### src/rtl/pwm_pkg.sv
// Shared PWM definitions used by the generator and the duty meter.
// Latency: n/a (types and constants only).
// Backpressure: n/a.
package pwm_pkg;

  typedef enum logic {
    ACQ_WAIT = 1'b0,
    ACQ_RUN  = 1'b1
  } acq_state_e;

  typedef enum logic {
    DIV_IDLE = 1'b0,
    DIV_BUSY = 1'b1
  } div_state_e;

  // Duty cycle is carried as whole percent, 0..DUTY_FULL.
  localparam int DUTY_W    = 7;
  localparam int DUTY_FULL = 100;

  // Generator counter limit: duty moves in GEN_STEPS steps of DUTY_STEP percent.
  localparam int GEN_STEPS = 10;
  localparam int DUTY_STEP = DUTY_FULL / GEN_STEPS;

endpackage

### src/rtl/pwm_duty_div.sv
// Serial restoring divider: quotient = floor(h*100/p), one quotient bit per cycle.
// Latency: start accepted in idle, done_o asserted in the 7th busy cycle with quot_o final.
// Backpressure: start_i ignored while busy; abort_i drops to idle with no done_o.
module pwm_duty_div
  import pwm_pkg::*;
#(
  parameter int CNT_W = 16
) (
  input  logic              clk,
  input  logic              rst_n,
  input  logic              start_i,
  input  logic              abort_i,
  input  logic [CNT_W-1:0]  h_i,
  input  logic [CNT_W-1:0]  p_i,
  output logic              busy_o,
  output logic              done_o,
  output logic [DUTY_W-1:0] quot_o,
  output logic [CNT_W-1:0]  h_o,
  output logic [CNT_W-1:0]  p_o
);

  // Dividend h*100 needs CNT_W+7 bits; quotient never exceeds 100 so 7 bits suffice.
  localparam int NW = CNT_W + DUTY_W;

  div_state_e        state_q, state_d;
  logic [NW-1:0]     rem_q, rem_d;
  logic [NW-1:0]     den_q, den_d;
  logic [DUTY_W-1:0] quot_q, quot_d;
  logic [2:0]        iter_q, iter_d;
  logic [CNT_W-1:0]  h_q, h_d;
  logic [CNT_W-1:0]  p_q, p_d;
  logic              ge;

  // Divider state and datapath registers.
  always_ff @(posedge clk or negedge rst_n) begin
    if (!rst_n) begin
      state_q <= DIV_IDLE;
      rem_q   <= '0;
      den_q   <= '0;
      quot_q  <= '0;
      iter_q  <= '0;
      h_q     <= '0;
      p_q     <= '0;
    end else begin
      state_q <= state_d;
      rem_q   <= rem_d;
      den_q   <= den_d;
      quot_q  <= quot_d;
      iter_q  <= iter_d;
      h_q     <= h_d;
      p_q     <= p_d;
    end
  end

  // Latch operands on start, then one restoring step per busy cycle, divisor walking right.
  always_comb begin
    state_d = state_q;
    rem_d   = rem_q;
    den_d   = den_q;
    quot_d  = quot_q;
    iter_d  = iter_q;
    h_d     = h_q;
    p_d     = p_q;
    done_o  = 1'b0;
    ge      = (rem_q >= den_q);
    case (state_q)
      DIV_IDLE: begin
        if (start_i && !abort_i) begin
          state_d = DIV_BUSY;
          rem_d   = NW'(h_i) * NW'(DUTY_FULL);
          den_d   = NW'(p_i) << (DUTY_W - 1);
          quot_d  = '0;
          iter_d  = '0;
          h_d     = h_i;
          p_d     = p_i;
        end
      end
      DIV_BUSY: begin
        if (ge) rem_d = rem_q - den_q;
        quot_d = {quot_q[DUTY_W-2:0], ge};
        den_d  = den_q >> 1;
        iter_d = iter_q + 3'd1;
        if (iter_q == 3'(DUTY_W - 1)) begin
          state_d = DIV_IDLE;
          done_o  = 1'b1;
        end
        // An abort discards the result even on the final iteration.
        if (abort_i) begin
          state_d = DIV_IDLE;
          done_o  = 1'b0;
        end
      end
      default: state_d = DIV_IDLE;
    endcase
  end

  assign busy_o = (state_q == DIV_BUSY);
  assign quot_o = quot_d;
  assign h_o    = h_q;
  assign p_o    = p_q;

endmodule

### src/rtl/pwm_duty_meter.sv
// Measures PWM period, high time and whole-percent duty from an asynchronous input.
// Latency: 3 clk input sync; result 8 clk after the rise closing a period.
// Backpressure: none; a period closing while the divider is busy is dropped and flagged on overrun.
module pwm_duty_meter
  import pwm_pkg::*;
#(
  parameter int CNT_W   = 16,
  parameter int TIMEOUT = 65535
) (
  input  logic              clk,
  input  logic              rst_n,
  input  logic              pwm_in,
  input  logic              clear,
  output logic [CNT_W-1:0]  period_cnt,
  output logic [CNT_W-1:0]  high_cnt,
  output logic [DUTY_W-1:0] duty_pct,
  output logic              meas_valid,
  output logic              stuck,
  output logic              overrun
);

  logic              s1_q, s2_q, s3_q;
  logic              rise, fall;
  acq_state_e        acq_q, acq_d;
  logic [CNT_W-1:0]  pcnt_q, pcnt_d;
  logic [CNT_W-1:0]  hcnt_q, hcnt_d;
  logic              hi_q, hi_d;
  logic              snap, tmo;
  logic              div_abort, div_busy, div_done;
  logic [DUTY_W-1:0] div_quot;
  logic [CNT_W-1:0]  div_h, div_p;
  logic [CNT_W-1:0]  period_q, period_d;
  logic [CNT_W-1:0]  high_q, high_d;
  logic [DUTY_W-1:0] duty_q, duty_d;
  logic              valid_q, valid_d;
  logic              stuck_q, stuck_d;
  logic              ovr_q, ovr_d;

  // Two-flop synchroniser plus an edge-detect flop; both edges see the same delay.
  always_ff @(posedge clk or negedge rst_n) begin
    if (!rst_n) begin
      s1_q <= 1'b0;
      s2_q <= 1'b0;
      s3_q <= 1'b0;
    end else begin
      s1_q <= pwm_in;
      s2_q <= s1_q;
      s3_q <= s2_q;
    end
  end

  assign rise = s2_q & ~s3_q;
  assign fall = ~s2_q & s3_q;

  // Acquisition counters, phase flag and result registers.
  always_ff @(posedge clk or negedge rst_n) begin
    if (!rst_n) begin
      acq_q    <= ACQ_WAIT;
      pcnt_q   <= '0;
      hcnt_q   <= '0;
      hi_q     <= 1'b0;
      period_q <= '0;
      high_q   <= '0;
      duty_q   <= '0;
      valid_q  <= 1'b0;
      stuck_q  <= 1'b0;
      ovr_q    <= 1'b0;
    end else begin
      acq_q    <= acq_d;
      pcnt_q   <= pcnt_d;
      hcnt_q   <= hcnt_d;
      hi_q     <= hi_d;
      period_q <= period_d;
      high_q   <= high_d;
      duty_q   <= duty_d;
      valid_q  <= valid_d;
      stuck_q  <= stuck_d;
      ovr_q    <= ovr_d;
    end
  end

  // Count period and high time between rises; a rise closes the period, a long gap times out.
  always_comb begin
    acq_d  = acq_q;
    pcnt_d = pcnt_q;
    hcnt_d = hcnt_q;
    hi_d   = hi_q;
    snap   = 1'b0;
    tmo    = 1'b0;
    if (clear) begin
      acq_d  = ACQ_WAIT;
      pcnt_d = '0;
      hcnt_d = '0;
      hi_d   = 1'b0;
    end else begin
      case (acq_q)
        ACQ_WAIT: begin
          pcnt_d = '0;
          hcnt_d = '0;
          hi_d   = 1'b0;
          if (rise) begin
            acq_d  = ACQ_RUN;
            pcnt_d = CNT_W'(1);
            hcnt_d = CNT_W'(1);
            hi_d   = 1'b1;
          end
        end
        ACQ_RUN: begin
          if (rise) begin
            snap   = 1'b1;
            pcnt_d = CNT_W'(1);
            hcnt_d = CNT_W'(1);
            hi_d   = 1'b1;
          end else if (pcnt_q == CNT_W'(TIMEOUT)) begin
            tmo    = 1'b1;
            acq_d  = ACQ_WAIT;
            pcnt_d = '0;
            hcnt_d = '0;
            hi_d   = 1'b0;
          end else begin
            pcnt_d = pcnt_q + CNT_W'(1);
            // The fall cycle itself is already low time, so it is not counted as high.
            if (fall) hi_d = 1'b0;
            else if (hi_q) hcnt_d = hcnt_q + CNT_W'(1);
          end
        end
        default: acq_d = ACQ_WAIT;
      endcase
    end
  end

  // A timeout or clear preempts any divide in flight.
  assign div_abort = clear | tmo;

  pwm_duty_div #(
    .CNT_W (CNT_W)
  ) u_div (
    .clk     (clk),
    .rst_n   (rst_n),
    .start_i (snap),
    .abort_i (div_abort),
    .h_i     (hcnt_q),
    .p_i     (pcnt_q),
    .busy_o  (div_busy),
    .done_o  (div_done),
    .quot_o  (div_quot),
    .h_o     (div_h),
    .p_o     (div_p)
  );

  // Result update: timeout report wins over a divider result; clear only drops stuck.
  always_comb begin
    period_d = period_q;
    high_d   = high_q;
    duty_d   = duty_q;
    valid_d  = 1'b0;
    stuck_d  = stuck_q;
    ovr_d    = 1'b0;
    if (clear) begin
      stuck_d = 1'b0;
    end else begin
      if (rise) stuck_d = 1'b0;
      if (tmo) begin
        stuck_d  = 1'b1;
        period_d = '0;
        high_d   = '0;
        duty_d   = s2_q ? DUTY_W'(DUTY_FULL) : '0;
        valid_d  = 1'b1;
      end else if (div_done) begin
        period_d = div_p;
        high_d   = div_h;
        duty_d   = div_quot;
        valid_d  = 1'b1;
      end
      if (snap && div_busy) ovr_d = 1'b1;
    end
  end

  assign period_cnt = period_q;
  assign high_cnt   = high_q;
  assign duty_pct   = duty_q;
  assign meas_valid = valid_q;
  assign stuck      = stuck_q;
  assign overrun    = ovr_q;

endmodule

### config.mk
export PLATFORM = asap7
export DESIGN_NAME = pwm_duty_meter
export DESIGN_NICKNAME = d
export VERILOG_FILES = /design/src/rtl/pwm_pkg.sv /design/src/rtl/pwm_duty_div.sv /design/src/rtl/pwm_duty_meter.sv
export SDC_FILE = /design/constraint.sdc
export NUM_CORES = 1
export LEC_CHECK = 0
export ABC_CLOCK_PERIOD_IN_PS = 720
export BUFFER_PORTS_ARGS = -buffer_cell BUFx2_ASAP7_75t_R
export CAP_MARGIN = 20
export CORE_ASPECT_RATIO = 1.25
export CORE_MARGIN = 2.5
export CORE_UTILIZATION = 60
export CORNER = TC
export DETAILED_ROUTE_END_ITERATION = 8
export PLACE_DENSITY_LB_ADDON = 0.15
export SYNTH_ARGS = -nofsm -noshare
export SYNTH_HDL_FRONTEND = slang
export SYNTH_SLANG_ARGS = --single-unit
### constraint.sdc
# times in ps, capacitances in fF
create_clock -name clk -period 720 [get_ports clk]
set_clock_uncertainty 10 [all_clocks]
set_input_delay 72 -clock clk [delete_from_list [all_inputs] [get_ports clk]]
set_output_delay 72 -clock clk [all_outputs]
set_load 2 [all_outputs]
==> results_dict.tcl, run 1 <==
set metrics [dict create \
    finalHoldViolations 0 \
    htreeDepth 4 \
    cp-end-kind "flop" \
    syn_area_per_cell_um2 0.1357 \
    dp.cells 1504 \
    fin_setup_tns_ps 0 \
    cts_hold_buffers 2 \
    clk_latency_ps 88 \
    cts_tree "done" \
    drt_iter0_drc 346 \
    synth_cell_types 41 \
    grt_usage 0.08068 \
    rsz0062_at_grt "false" \
    drt_pass1_iterations 4 \
    core_area_um2 272.6 \
    final_cells 1538 \
    numPortBuffers 45 \
    fp.dieH_um 23.61 \
    p_comb_frac 0.462 \
    power_mw 1.171 \
    power_density_mw_per_mm2 6452 \
    finalSetupViolCount 0 \
    viasPerCell 7.355 \
    hold_path.class "primary input to asynchronous set/reset pin" \
    relSlewSlack 0.1746 \
    cap_violations 0 \
    numCtsBuffers 17 \
    ys_warn_count 1 \
    detailed_place_hpwl_mm 2.281 \
    n_fill_cell 1457 \
    cts_root_buf "BUFx4" \
    p_sw_frac 0.3581 \
    overflow 0 \
    cts.sinks 167 \
    start_kind "flop" \
    status "finished, final reports clean" \
    wl_per_cell_um 2.044 \
    place_congestion 0.5870 \
    ys_seq_elements 167 \
    crit_fanout 43 \
    power_frac_seq 0.338 \
    initial_utilization 0.6097 \
    drtAntennaViolNets 0 \
    cp_slowest_cell "DFFASRHQNx1" \
    diodes 0 \
    holdWs_ps 6.359 \
    final_net_count 1397 \
    peakVddDrop_uv 2410 \
    crit_chain "OR5x1 > OR4x1 > OR3x1 > OR2x2 > OR3x1 > OR3x1 > OR5x1 > BUFx3 > OA211x2" \
    final_layout_size_suffix_gt1_frac 0.3081 \
    switchingPower_mw 0.4193 \
    clkTransAtPathRegs_ps 18 \
    fp-row-count 68 \
    die_w_um 19.89 \
    internal_power_mw 0.7514 \
    die_area_um2 469.6 \
    cts_buffer_depth 2 \
    reg2regPathDepth 9 \
    area_delta_synth_final_pct 9.165 \
    power_frac_clock 0.200 \
    r2r-end "high_cnt[5]" \
    wirelength_mm 3.144 \
    cellLeakagePower_nw 137.5 \
    fin_crit_ps 557.9 \
    r2r-start "pcnt_q[0]" \
    required_ps 786 \
    ctsResizeCount 0 \
    post-route-period-util 0.7748 \
    grt_start_max_net_pins 90 \
    vias 11310 \
    worstMarginPinSlew_ps 264.1 \
    fmax_mhz 1793 \
    synth_area_um2 166.2 \
    drc_errors 0 \
    grt_pass1_wl_mm 5.051 \
    r2r_slack_ps 162 \
    grt_pass1_vias 10220 \
    criticalPathCategory "flop to flop" \
    drv_slew 0 \
    postCtsSetupRepairBufs 0 \
    netlist_instances 1225 \
    seq_area_frac_synth 0.3808 \
    ioPinCount 46 \
    crit_path_frequent_cell "OR3x1" \
    critPathMaxStageDelay_ps 87 \
    arrival_ps 624 \
]
-- cell usage after synthesis --
master	number	area share
AND3x1	52	0.027
OR2x2	27	0.014
XNOR2x2	61	0.059
AO221x1	7	0.0061
OA222x2	1	0.0011
AO33x2	1	0.00088
DFFASRHQNx1	167	0.38
NAND3x1	5	0.0048
OA21x2	66	0.041
FAx1	3	0.0037
AO32x1	11	0.0077
NOR3x1	5	0.0048
NAND2x1	149	0.078
AO21x1	80	0.042
OA211x2	75	0.053
AO22x1	15	0.012
OR5x1	7	0.0049
INVx1	145	0.038
OA31x2	11	0.014
OR4x1	7	0.0043
AND5x1	1	0.00070
AO31x2	1	0.0014
BUFx2	73	0.032
BUFx3	2	0.0011
BUFx6f	1	0.00088
AO211x2	2	0.0028
AND4x1	8	0.0049
AND2x2	45	0.024
OA33x2	2	0.0018
MAJx2	19	0.015
AOI22x1	4	0.0035
BUFx4f	3	0.0021
OAI22x1	2	0.0018
NOR2x1	26	0.014
OR3x1	56	0.029
AOI211x1	3	0.0032
TIEHIx1	1	0.00026
AOI21x1	15	0.011
OA22x2	6	0.0053
OAI21x1	36	0.025
XOR2x2	24	0.023
-- metal layers --
| layer | routed length (µm) | global-route usage | up-vias | part of all wire |
|---|---|---|---|---|
| M1 | - | - | 4313 | - |
| M2 | 1148 | 0.1807 | 6402 | 0.37 |
| M3 | 1704 | 0.1793 | 550 | 0.54 |
| M4 | 242 | 0.01323 | 47 | 0.077 |
| M5 | 49 | 0.01441 | 0 | 0.016 |
| M6 | 0 | 0 | 0 | 0 |
| M7 | 0 | 0 | - | 0 |
-- final cells by class --
| class | instances | area (µm²) | area share |
|---|---|---|---|
| clock inverter | 11 | 1.516 | 0.008355 |
| sequential | 167 | 63.31 | 0.3488 |
| tap | 136 | 3.966 | 0.02185 |
| multi-input combinational | 833 | 90.56 | 0.4990 |
| clock buffer | 20 | 3.922 | 0.02161 |
| inverter | 145 | 6.357 | 0.03503 |
| timing repair buffer | 59 | 4.549 | 0.02507 |
| tie | 167 | 7.305 | 0.04025 |
-- through the flow --
step / utilization / area, µm² / setup slack [ps]
floorplan: - / 173.5 / 205.2
global placement: 0.6449 / 175.8 / 174.3
detailed placement: 0.6449 / 175.8 / 168.5
CTS: 0.6653 / 181.4 / 169.3
global route: 0.6656 / 181.5 / 148.0
finish: 0.6656 / 181.5 / 162.1
-- power groups by stage --
| stage | sequential [mW] | clock (mW) | combinational (mW) |
|---|---|---|---|
| floorplan | 0.386 | 0 | 0.481 |
| global placement | 0.399 | 0 | 0.536 |
| detailed placement | 0.400 | 0 | 0.539 |
| CTS | 0.396 | 0.236 | 0.541 |
| global route | 0.401 | 0.244 | 0.565 |
| finish | 0.396 | 0.234 | 0.540 |
-- sequential cells by signal, summed over array words and instances (netlist names), 3 cells and up --
| register | cells |
|---|---|
| duty_pct | 7 |
| u_div.iter_q | 3 |
| u_div.h_o | 16 |
| pcnt_q | 16 |
| u_div.den_q | 22 |
| u_div.rem_q | 23 |
| hcnt_q | 16 |
| high_cnt | 16 |
| u_div.quot_q | 7 |
| period_cnt | 16 |
| u_div.p_o | 16 |
-- critical path: cells and delay by family (launching register included) --
kind                   cells  cell delay [ps]
AND/OR/NAND/NOR            7              330
flip-flops                 1               87
AO/OA/AOI/OAI              1               62
buffers and inverters      1               43
-- worst max-delay path by stage --
stage,startpoint,to,slack (ps),cells past startpoint
5_1_grt,hcnt_q[1],u_div.rem_q[13],148,14
4_1_cts,hcnt_q[1],u_div.rem_q[13],169,14
3_3_place_gp,hcnt_q[1],u_div.rem_q[13],174,14
3_5_place_dp,hcnt_q[1],u_div.rem_q[13],168,14
6_report,pcnt_q[0],high_cnt[5],162,9
2_1_floorplan,hcnt_q[1],u_div.rem_q[13],205,15
-- placed cells by master, fill, tap and decap left out, types with 27 or more instances in the layout --
| cell type | count |
|---|---|
| DFFASRHQNx1 | 167 |
| TIEHIx1 | 167 |
| NAND2x1 | 149 |
| INVx1 | 144 |
| AO21x1 | 80 |
| OA211x2 | 75 |
| OA21x2 | 66 |
| XNOR2x2 | 61 |
| OR3x1 | 56 |
| AND3x1 | 52 |
| BUFx2 | 47 |
| AND2x2 | 45 |
| OAI21x1 | 36 |
| OR2x2 | 27 |
-- kinds of logic after synthesis --
| family | count (synthesis) | synth area share |
|---|---|---|
| AOI/OAI and AO/OA | 338 | 0.2328 |
| xor gates and xnor gates | 85 | 0.08200 |
| adders and majority gates | 22 | 0.01868 |
| buffers and inverters | 224 | 0.07420 |
| DFF | 167 | 0.3808 |
| other | 1 | 0.0002631 |
| and+or+nand+nor | 388 | 0.2113 |
(Power assumes the default switching activity.)
==> run 2, diff against run 1 <==
ABC_CLOCK_PERIOD_IN_PS = 510   (was 720)
CORE_UTILIZATION = 57   (was 60)
clock period = 510 ps   (was 720 ps; I/O delays follow)
==> run 2 against run 1 <==
Effect of this change:
- first-iteration DRC count increased by 0.87%
- maximum frequency is 12% higher
- setup slack lost 150 ps
- routed wire length grew 3.8%
- die area increased by 4.0%
==> results_dict.tcl, run 2 (synthesis gave the netlist of run 1 again) <==
set metrics [dict create \
    post-route-period-util 0.9729 \
    grt_start_max_net_pins 81 \
    finalSetupViolCount 0 \
    initial_utilization 0.5860 \
    arrival_ps 565 \
    final_layout_size_suffix_gt1_frac 0.3278 \
    start_kind "flop" \
    area_delta_synth_final_pct 11.73 \
    viasPerCell 7.304 \
    worstMarginPinSlew_ps 174.5 \
    cts_root_buf "BUFx4" \
    finalHoldViolations 0 \
    r2r_slack_ps 14 \
    cts_tree "done" \
    drv_slew 0 \
    drc_errors 0 \
    relSlewSlack 0.4547 \
    peakVddDrop_uv 4661 \
    htreeDepth 4 \
    grt_pass1_vias 10400 \
    rsz0062_at_grt "false" \
    core_area_um2 283.7 \
    numCtsBuffers 17 \
    crit_fanout 29 \
    fin_setup_tns_ps 0 \
    cts.sinks 167 \
    fp-row-count 69 \
    detailed_place_hpwl_mm 2.440 \
    drt_iter0_drc 349 \
    clk_latency_ps 87 \
    diodes 0 \
    vias 11530 \
    hold_path.class "primary input to asynchronous set/reset pin" \
    required_ps 578 \
    wl_per_cell_um 2.067 \
    final_cell_mix "167 x DFFASRHQNx1, 167 x TIEHIx1, 149 x NAND2x1" \
    fin_crit_ps 496.2 \
    status "finished, final reports clean" \
    power_density_mw_per_mm2 9006 \
    die_w_um 20.27 \
    largest_reg_flops 23 \
    top_register "u_div.rem_q" \
    drt_pass1_iterations 4 \
    grt_pass1_wl_mm 5.202 \
    grt_usage 0.08011 \
    cts_buffer_depth 2 \
    dr_wl_m4_um 233 \
    drtAntennaViolNets 0 \
    die_area_um2 488.5 \
    largestRegisters "u_div.rem_q: 23 flops, u_div.den_q: 22 flops" \
    wl_m3_mm 1.798 \
    place_congestion 0.5782 \
    cp-end-kind "flop" \
    fmax_mhz 2015 \
    overflow 0 \
    power_mw 1.673 \
    dp.cells 1540 \
    numPortBuffers 45 \
    criticalPathCategory "flop to flop" \
    clkTransAtPathRegs_ps 18 \
    final_cells 1578 \
    wl_m2_mm 1.165 \
    cap_violations 0 \
    wirelength_mm 3.262 \
    fp.dieH_um 24.09 \
    cellLeakagePower_nw 146.0 \
    ioPinCount 46 \
    final_net_count 1434 \
]
[run 2: layout make-up]
cell class	count	area [µm²]
clock buffers	19	3.747
tie cells	167	7.305
inverters	145	6.371
clock inverters	13	2.377
flip-flops and latches	167	63.31
well taps	138	4.024
fillers	1580	97.96
repair buffers	96	8.034
multi-input cells	833	90.57
[run 2: layer usage]
metal,track usage,up-vias,share of wire
M1,-,4388,-
M2,0.1747,6547,0.36
M3,0.1805,535,0.55
M4,0.01439,56,0.071
M5,0.01498,0,0.020
M6,0,0,0
M7,0,-,0
[run 2: path summary, 6_finish.rpt]
kind	start	end	depth (start not counted)
hold / removal	rst_n	u_div.rem_q[9]	3
max in group asynchronous	rst_n	hcnt_q[8]	3
hold reg to reg	s1_q	s2_q	1
min in group clk	pwm_in	s1_q	4
setup / recovery	pcnt_q[1]	high_cnt[10]	9
setup reg to reg	pcnt_q[1]	high_cnt[10]	9
[run 2: critical path, stage by stage (launching register included)]
cell and delay (ps):
DFFASRHQNx1 62, OR5x1 53, OR4x1 44, OR3x1 39, OR2x2 33, OR3x1 41
OR3x1 42, OR5x2 75, BUFx6f 35, OA211x2 45
[run 2: through the flow]
step | worst slack [ps] | cell area [µm²] | utilization | hold WS [ps]
2_1_floorplan | 5.038 | 173.5 | - | 19.84
3_3_place_gp | 25.18 | 179.2 | 0.6315 | 37.52
3_5_place_dp | 19.53 | 179.2 | 0.6315 | 36.95
4_1_cts | 14.78 | 185.7 | 0.6546 | 4.289
5_1_grt | 5.289 | 185.7 | 0.6547 | 2.171
6_report | 13.82 | 185.7 | 0.6547 | 0.4541
[run 2: timing repair]
action	in CTS	in global routing
hold buffers	6	0
resized for setup	0	1
endpoints found under the hold margin	36	0
setup endpoints to repair	0	8
setup buffers	0	0
[run 2: where the power goes]
group / switching, mW / internal, mW
Clock: 0.175 / 0.171
Combinational: 0.339 / 0.433
Sequential: 0.0944 / 0.460
==> run 3, diff against run 2 <==
CORE_UTILIZATION = 58   (was 57)
CTS_BUF_LIST = BUFx8_ASAP7_75t_R   (was not set)
==> run 3 against run 2 <==
Effect of this change:
- the flow now finishes with violations (hold timing)
- worst hold slack lost 0.67 ps
- final area shrank 1.0%
- count of clock-buffer cells in the layout shrank 1
- routed wire length shrank 0.40%
- sequential cell count is the same
- non-clock buffer count shrank 6
- first-iteration DRC count shrank 32%
- maximum frequency shrank 0.86%
- power shrank 3.3%
- critical endpoint is now high_cnt[6]
==> results_dict.tcl, run 3 (synthesis gave the netlist of run 1 again) <==
set metrics [dict create \
    status "complete, but fails checks" \
    violations "hold timing" \
    fin_setup_tns_ps 0 \
    drc_errors 0 \
    diodes 0 \
    fin_crit_ps 500.5 \
    post-route-period-util 0.9813 \
    crit_path_frequent_cell "OR3x1" \
    critical_path_buf_inv_count 1 \
    numPortBuffers 45 \
    area_delta_synth_final_pct 10.61 \
    numCtsBuffers 17 \
    arrival_ps 549 \
    criticalPathCategory "flop to flop" \
    die_area_um2 482.0 \
    grt_usage 0.08148 \
    largest_reg_flops 23 \
    start_kind "flop" \
    worstMarginPinSlew_ps 268.8 \
    cp_slowest_cell "DFFASRHQNx1" \
    grt_pass1_vias 10220 \
    drt_pass1_iterations 4 \
    fp.dieH_um 23.93 \
    die_w_um 20.14 \
    final_layout_size_suffix_gt1_frac 0.3229 \
    detailed_place_hpwl_mm 2.443 \
    dp.cells 1538 \
    hold_path.class "primary input to asynchronous set/reset pin" \
    clk_latency_ps 70 \
    finalSetupViolCount 0 \
    drv_slew 0 \
    place_congestion 0.5724 \
    wirelength_mm 3.249 \
    cap_violations 0 \
    rsz0062_at_grt "false" \
    fmax_mhz 1998 \
    overflow 0 \
    largestRegisters "u_div.rem_q: 23 flops, u_div.den_q: 22 flops" \
    cts.sinks 167 \
    top_register "u_div.rem_q" \
    vias 11510 \
    clkTransAtPathRegs_ps 19 \
    power_density_mw_per_mm2 8796 \
    cp-end-kind "flop" \
    relSlewSlack 0.1601 \
    finalHoldViolations 2 \
    drtAntennaViolNets 0 \
    final_cell_mix "167 x DFFASRHQNx1, 167 x TIEHIx1, 149 x NAND2x1" \
    n_fill_cell 1536 \
    peakVddDrop_uv 3177 \
    cts_buffer_depth 2 \
    drt_iter0_drc 236 \
    wl_per_cell_um 2.067 \
    initial_utilization 0.5923 \
    ioPinCount 46 \
    cts_tree "done" \
    fp-row-count 69 \
    holdWs_ps -0.2177 \
    crit_chain "OR5x1 > OR4x1 > OR3x1 > OR2x2 > OR3x1 > OR3x1 > OR5x1 > BUFx6f > OA211x2" \
    critPathMaxStageDelay_ps 62 \
    htreeDepth 4 \
    crit_fanout 43 \
    core_area_um2 280.7 \
    final_net_count 1428 \
    viasPerCell 7.321 \
    final_cells 1572 \
    cts_root_buf "BUFx8" \
    required_ps 559 \
    grt_pass1_wl_mm 5.194 \
    critical-path-top-delay-family "simple AND/OR/NAND/NOR gates" \
    grt_start_max_net_pins 94 \
    cellLeakagePower_nw 143.1 \
]
run 3: cell count changes in the layout (fill, tap and decap cells not counted), sizes merged:
cell and change:
CKINVDC -2, INV +3, BUF -7
run 3: cell type report:
| cell class | count | area, µm² | area share |
|---|---|---|---|
| multi-input cells | 833 | 90.61 | 0.4928 |
| flip-flops and latches | 167 | 63.31 | 0.3443 |
| repair buffers | 90 | 7.450 | 0.04052 |
| tie cells | 167 | 7.305 | 0.03972 |
| inverters | 145 | 6.371 | 0.03465 |
| well taps | 138 | 4.024 | 0.02188 |
| clock buffers | 18 | 3.149 | 0.01713 |
| clock inverters | 14 | 1.662 | 0.009039 |
run 3: metrics by stage:
step           power, mW  worst slack, ps    util  cell area (µm²)
5_1_grt            1.674            2.169  0.6551            183.9
4_1_cts            1.621            15.39  0.6549            183.8
3_5_place_dp       1.332            23.33  0.6373            178.9
3_3_place_gp       1.327            28.58  0.6373            178.9
2_1_floorplan      1.224            5.038       -            173.5
6_report           1.617            9.519  0.6551            183.9
run 3: final timing paths:
path	slack, ps	depth (start not counted)	start	endpoint
max	10	9	pcnt_q[1]	high_cnt[6]
min	-0.2	1	rst_n	high_cnt[13]
max reg2reg	10	9	pcnt_q[1]	high_cnt[6]
min reg2reg	37	1	s1_q	s2_q
max in group asynchronous	329	2	rst_n	u_div.quot_q[5]
min in group clk	12	3	pwm_in	s1_q
run 3: power by group:
part | total (mW) | switching (mW) | internal, mW
Sequential | 0.553 | 0.0937 | 0.460
Combinational | 0.775 | 0.342 | 0.433
Clock | 0.289 | 0.156 | 0.133
Total | 1.62 | 0.592 | 1.03
run 3: layer usage:
layer | up-vias | track usage | routed length, µm
M7 | - | 0 | 0
M6 | 0 | 0 | 0
M5 | 0 | 0.01310 | 40
M4 | 39 | 0.01527 | 263
M3 | 564 | 0.1803 | 1735
M2 | 6529 | 0.1836 | 1210
M1 | 4376 | - | -
run 3: timing repair:
item	4_1_cts	5_1_grt
resized for setup	0	1
setup buffers	0	0
setup endpoints to repair	0	1
endpoints found under the hold margin	1	0
hold buffers	2	0
run 3: worst reg2reg max path, stage delays in order (launching register included):
cell and delay (ps):
DFFASRHQNx1 62, OR5x1 55, OR4x1 54, OR3x1 42, OR2x2 34, OR3x1 41
OR3x1 43, OR5x1 53, BUFx6f 30, OA211x2 67
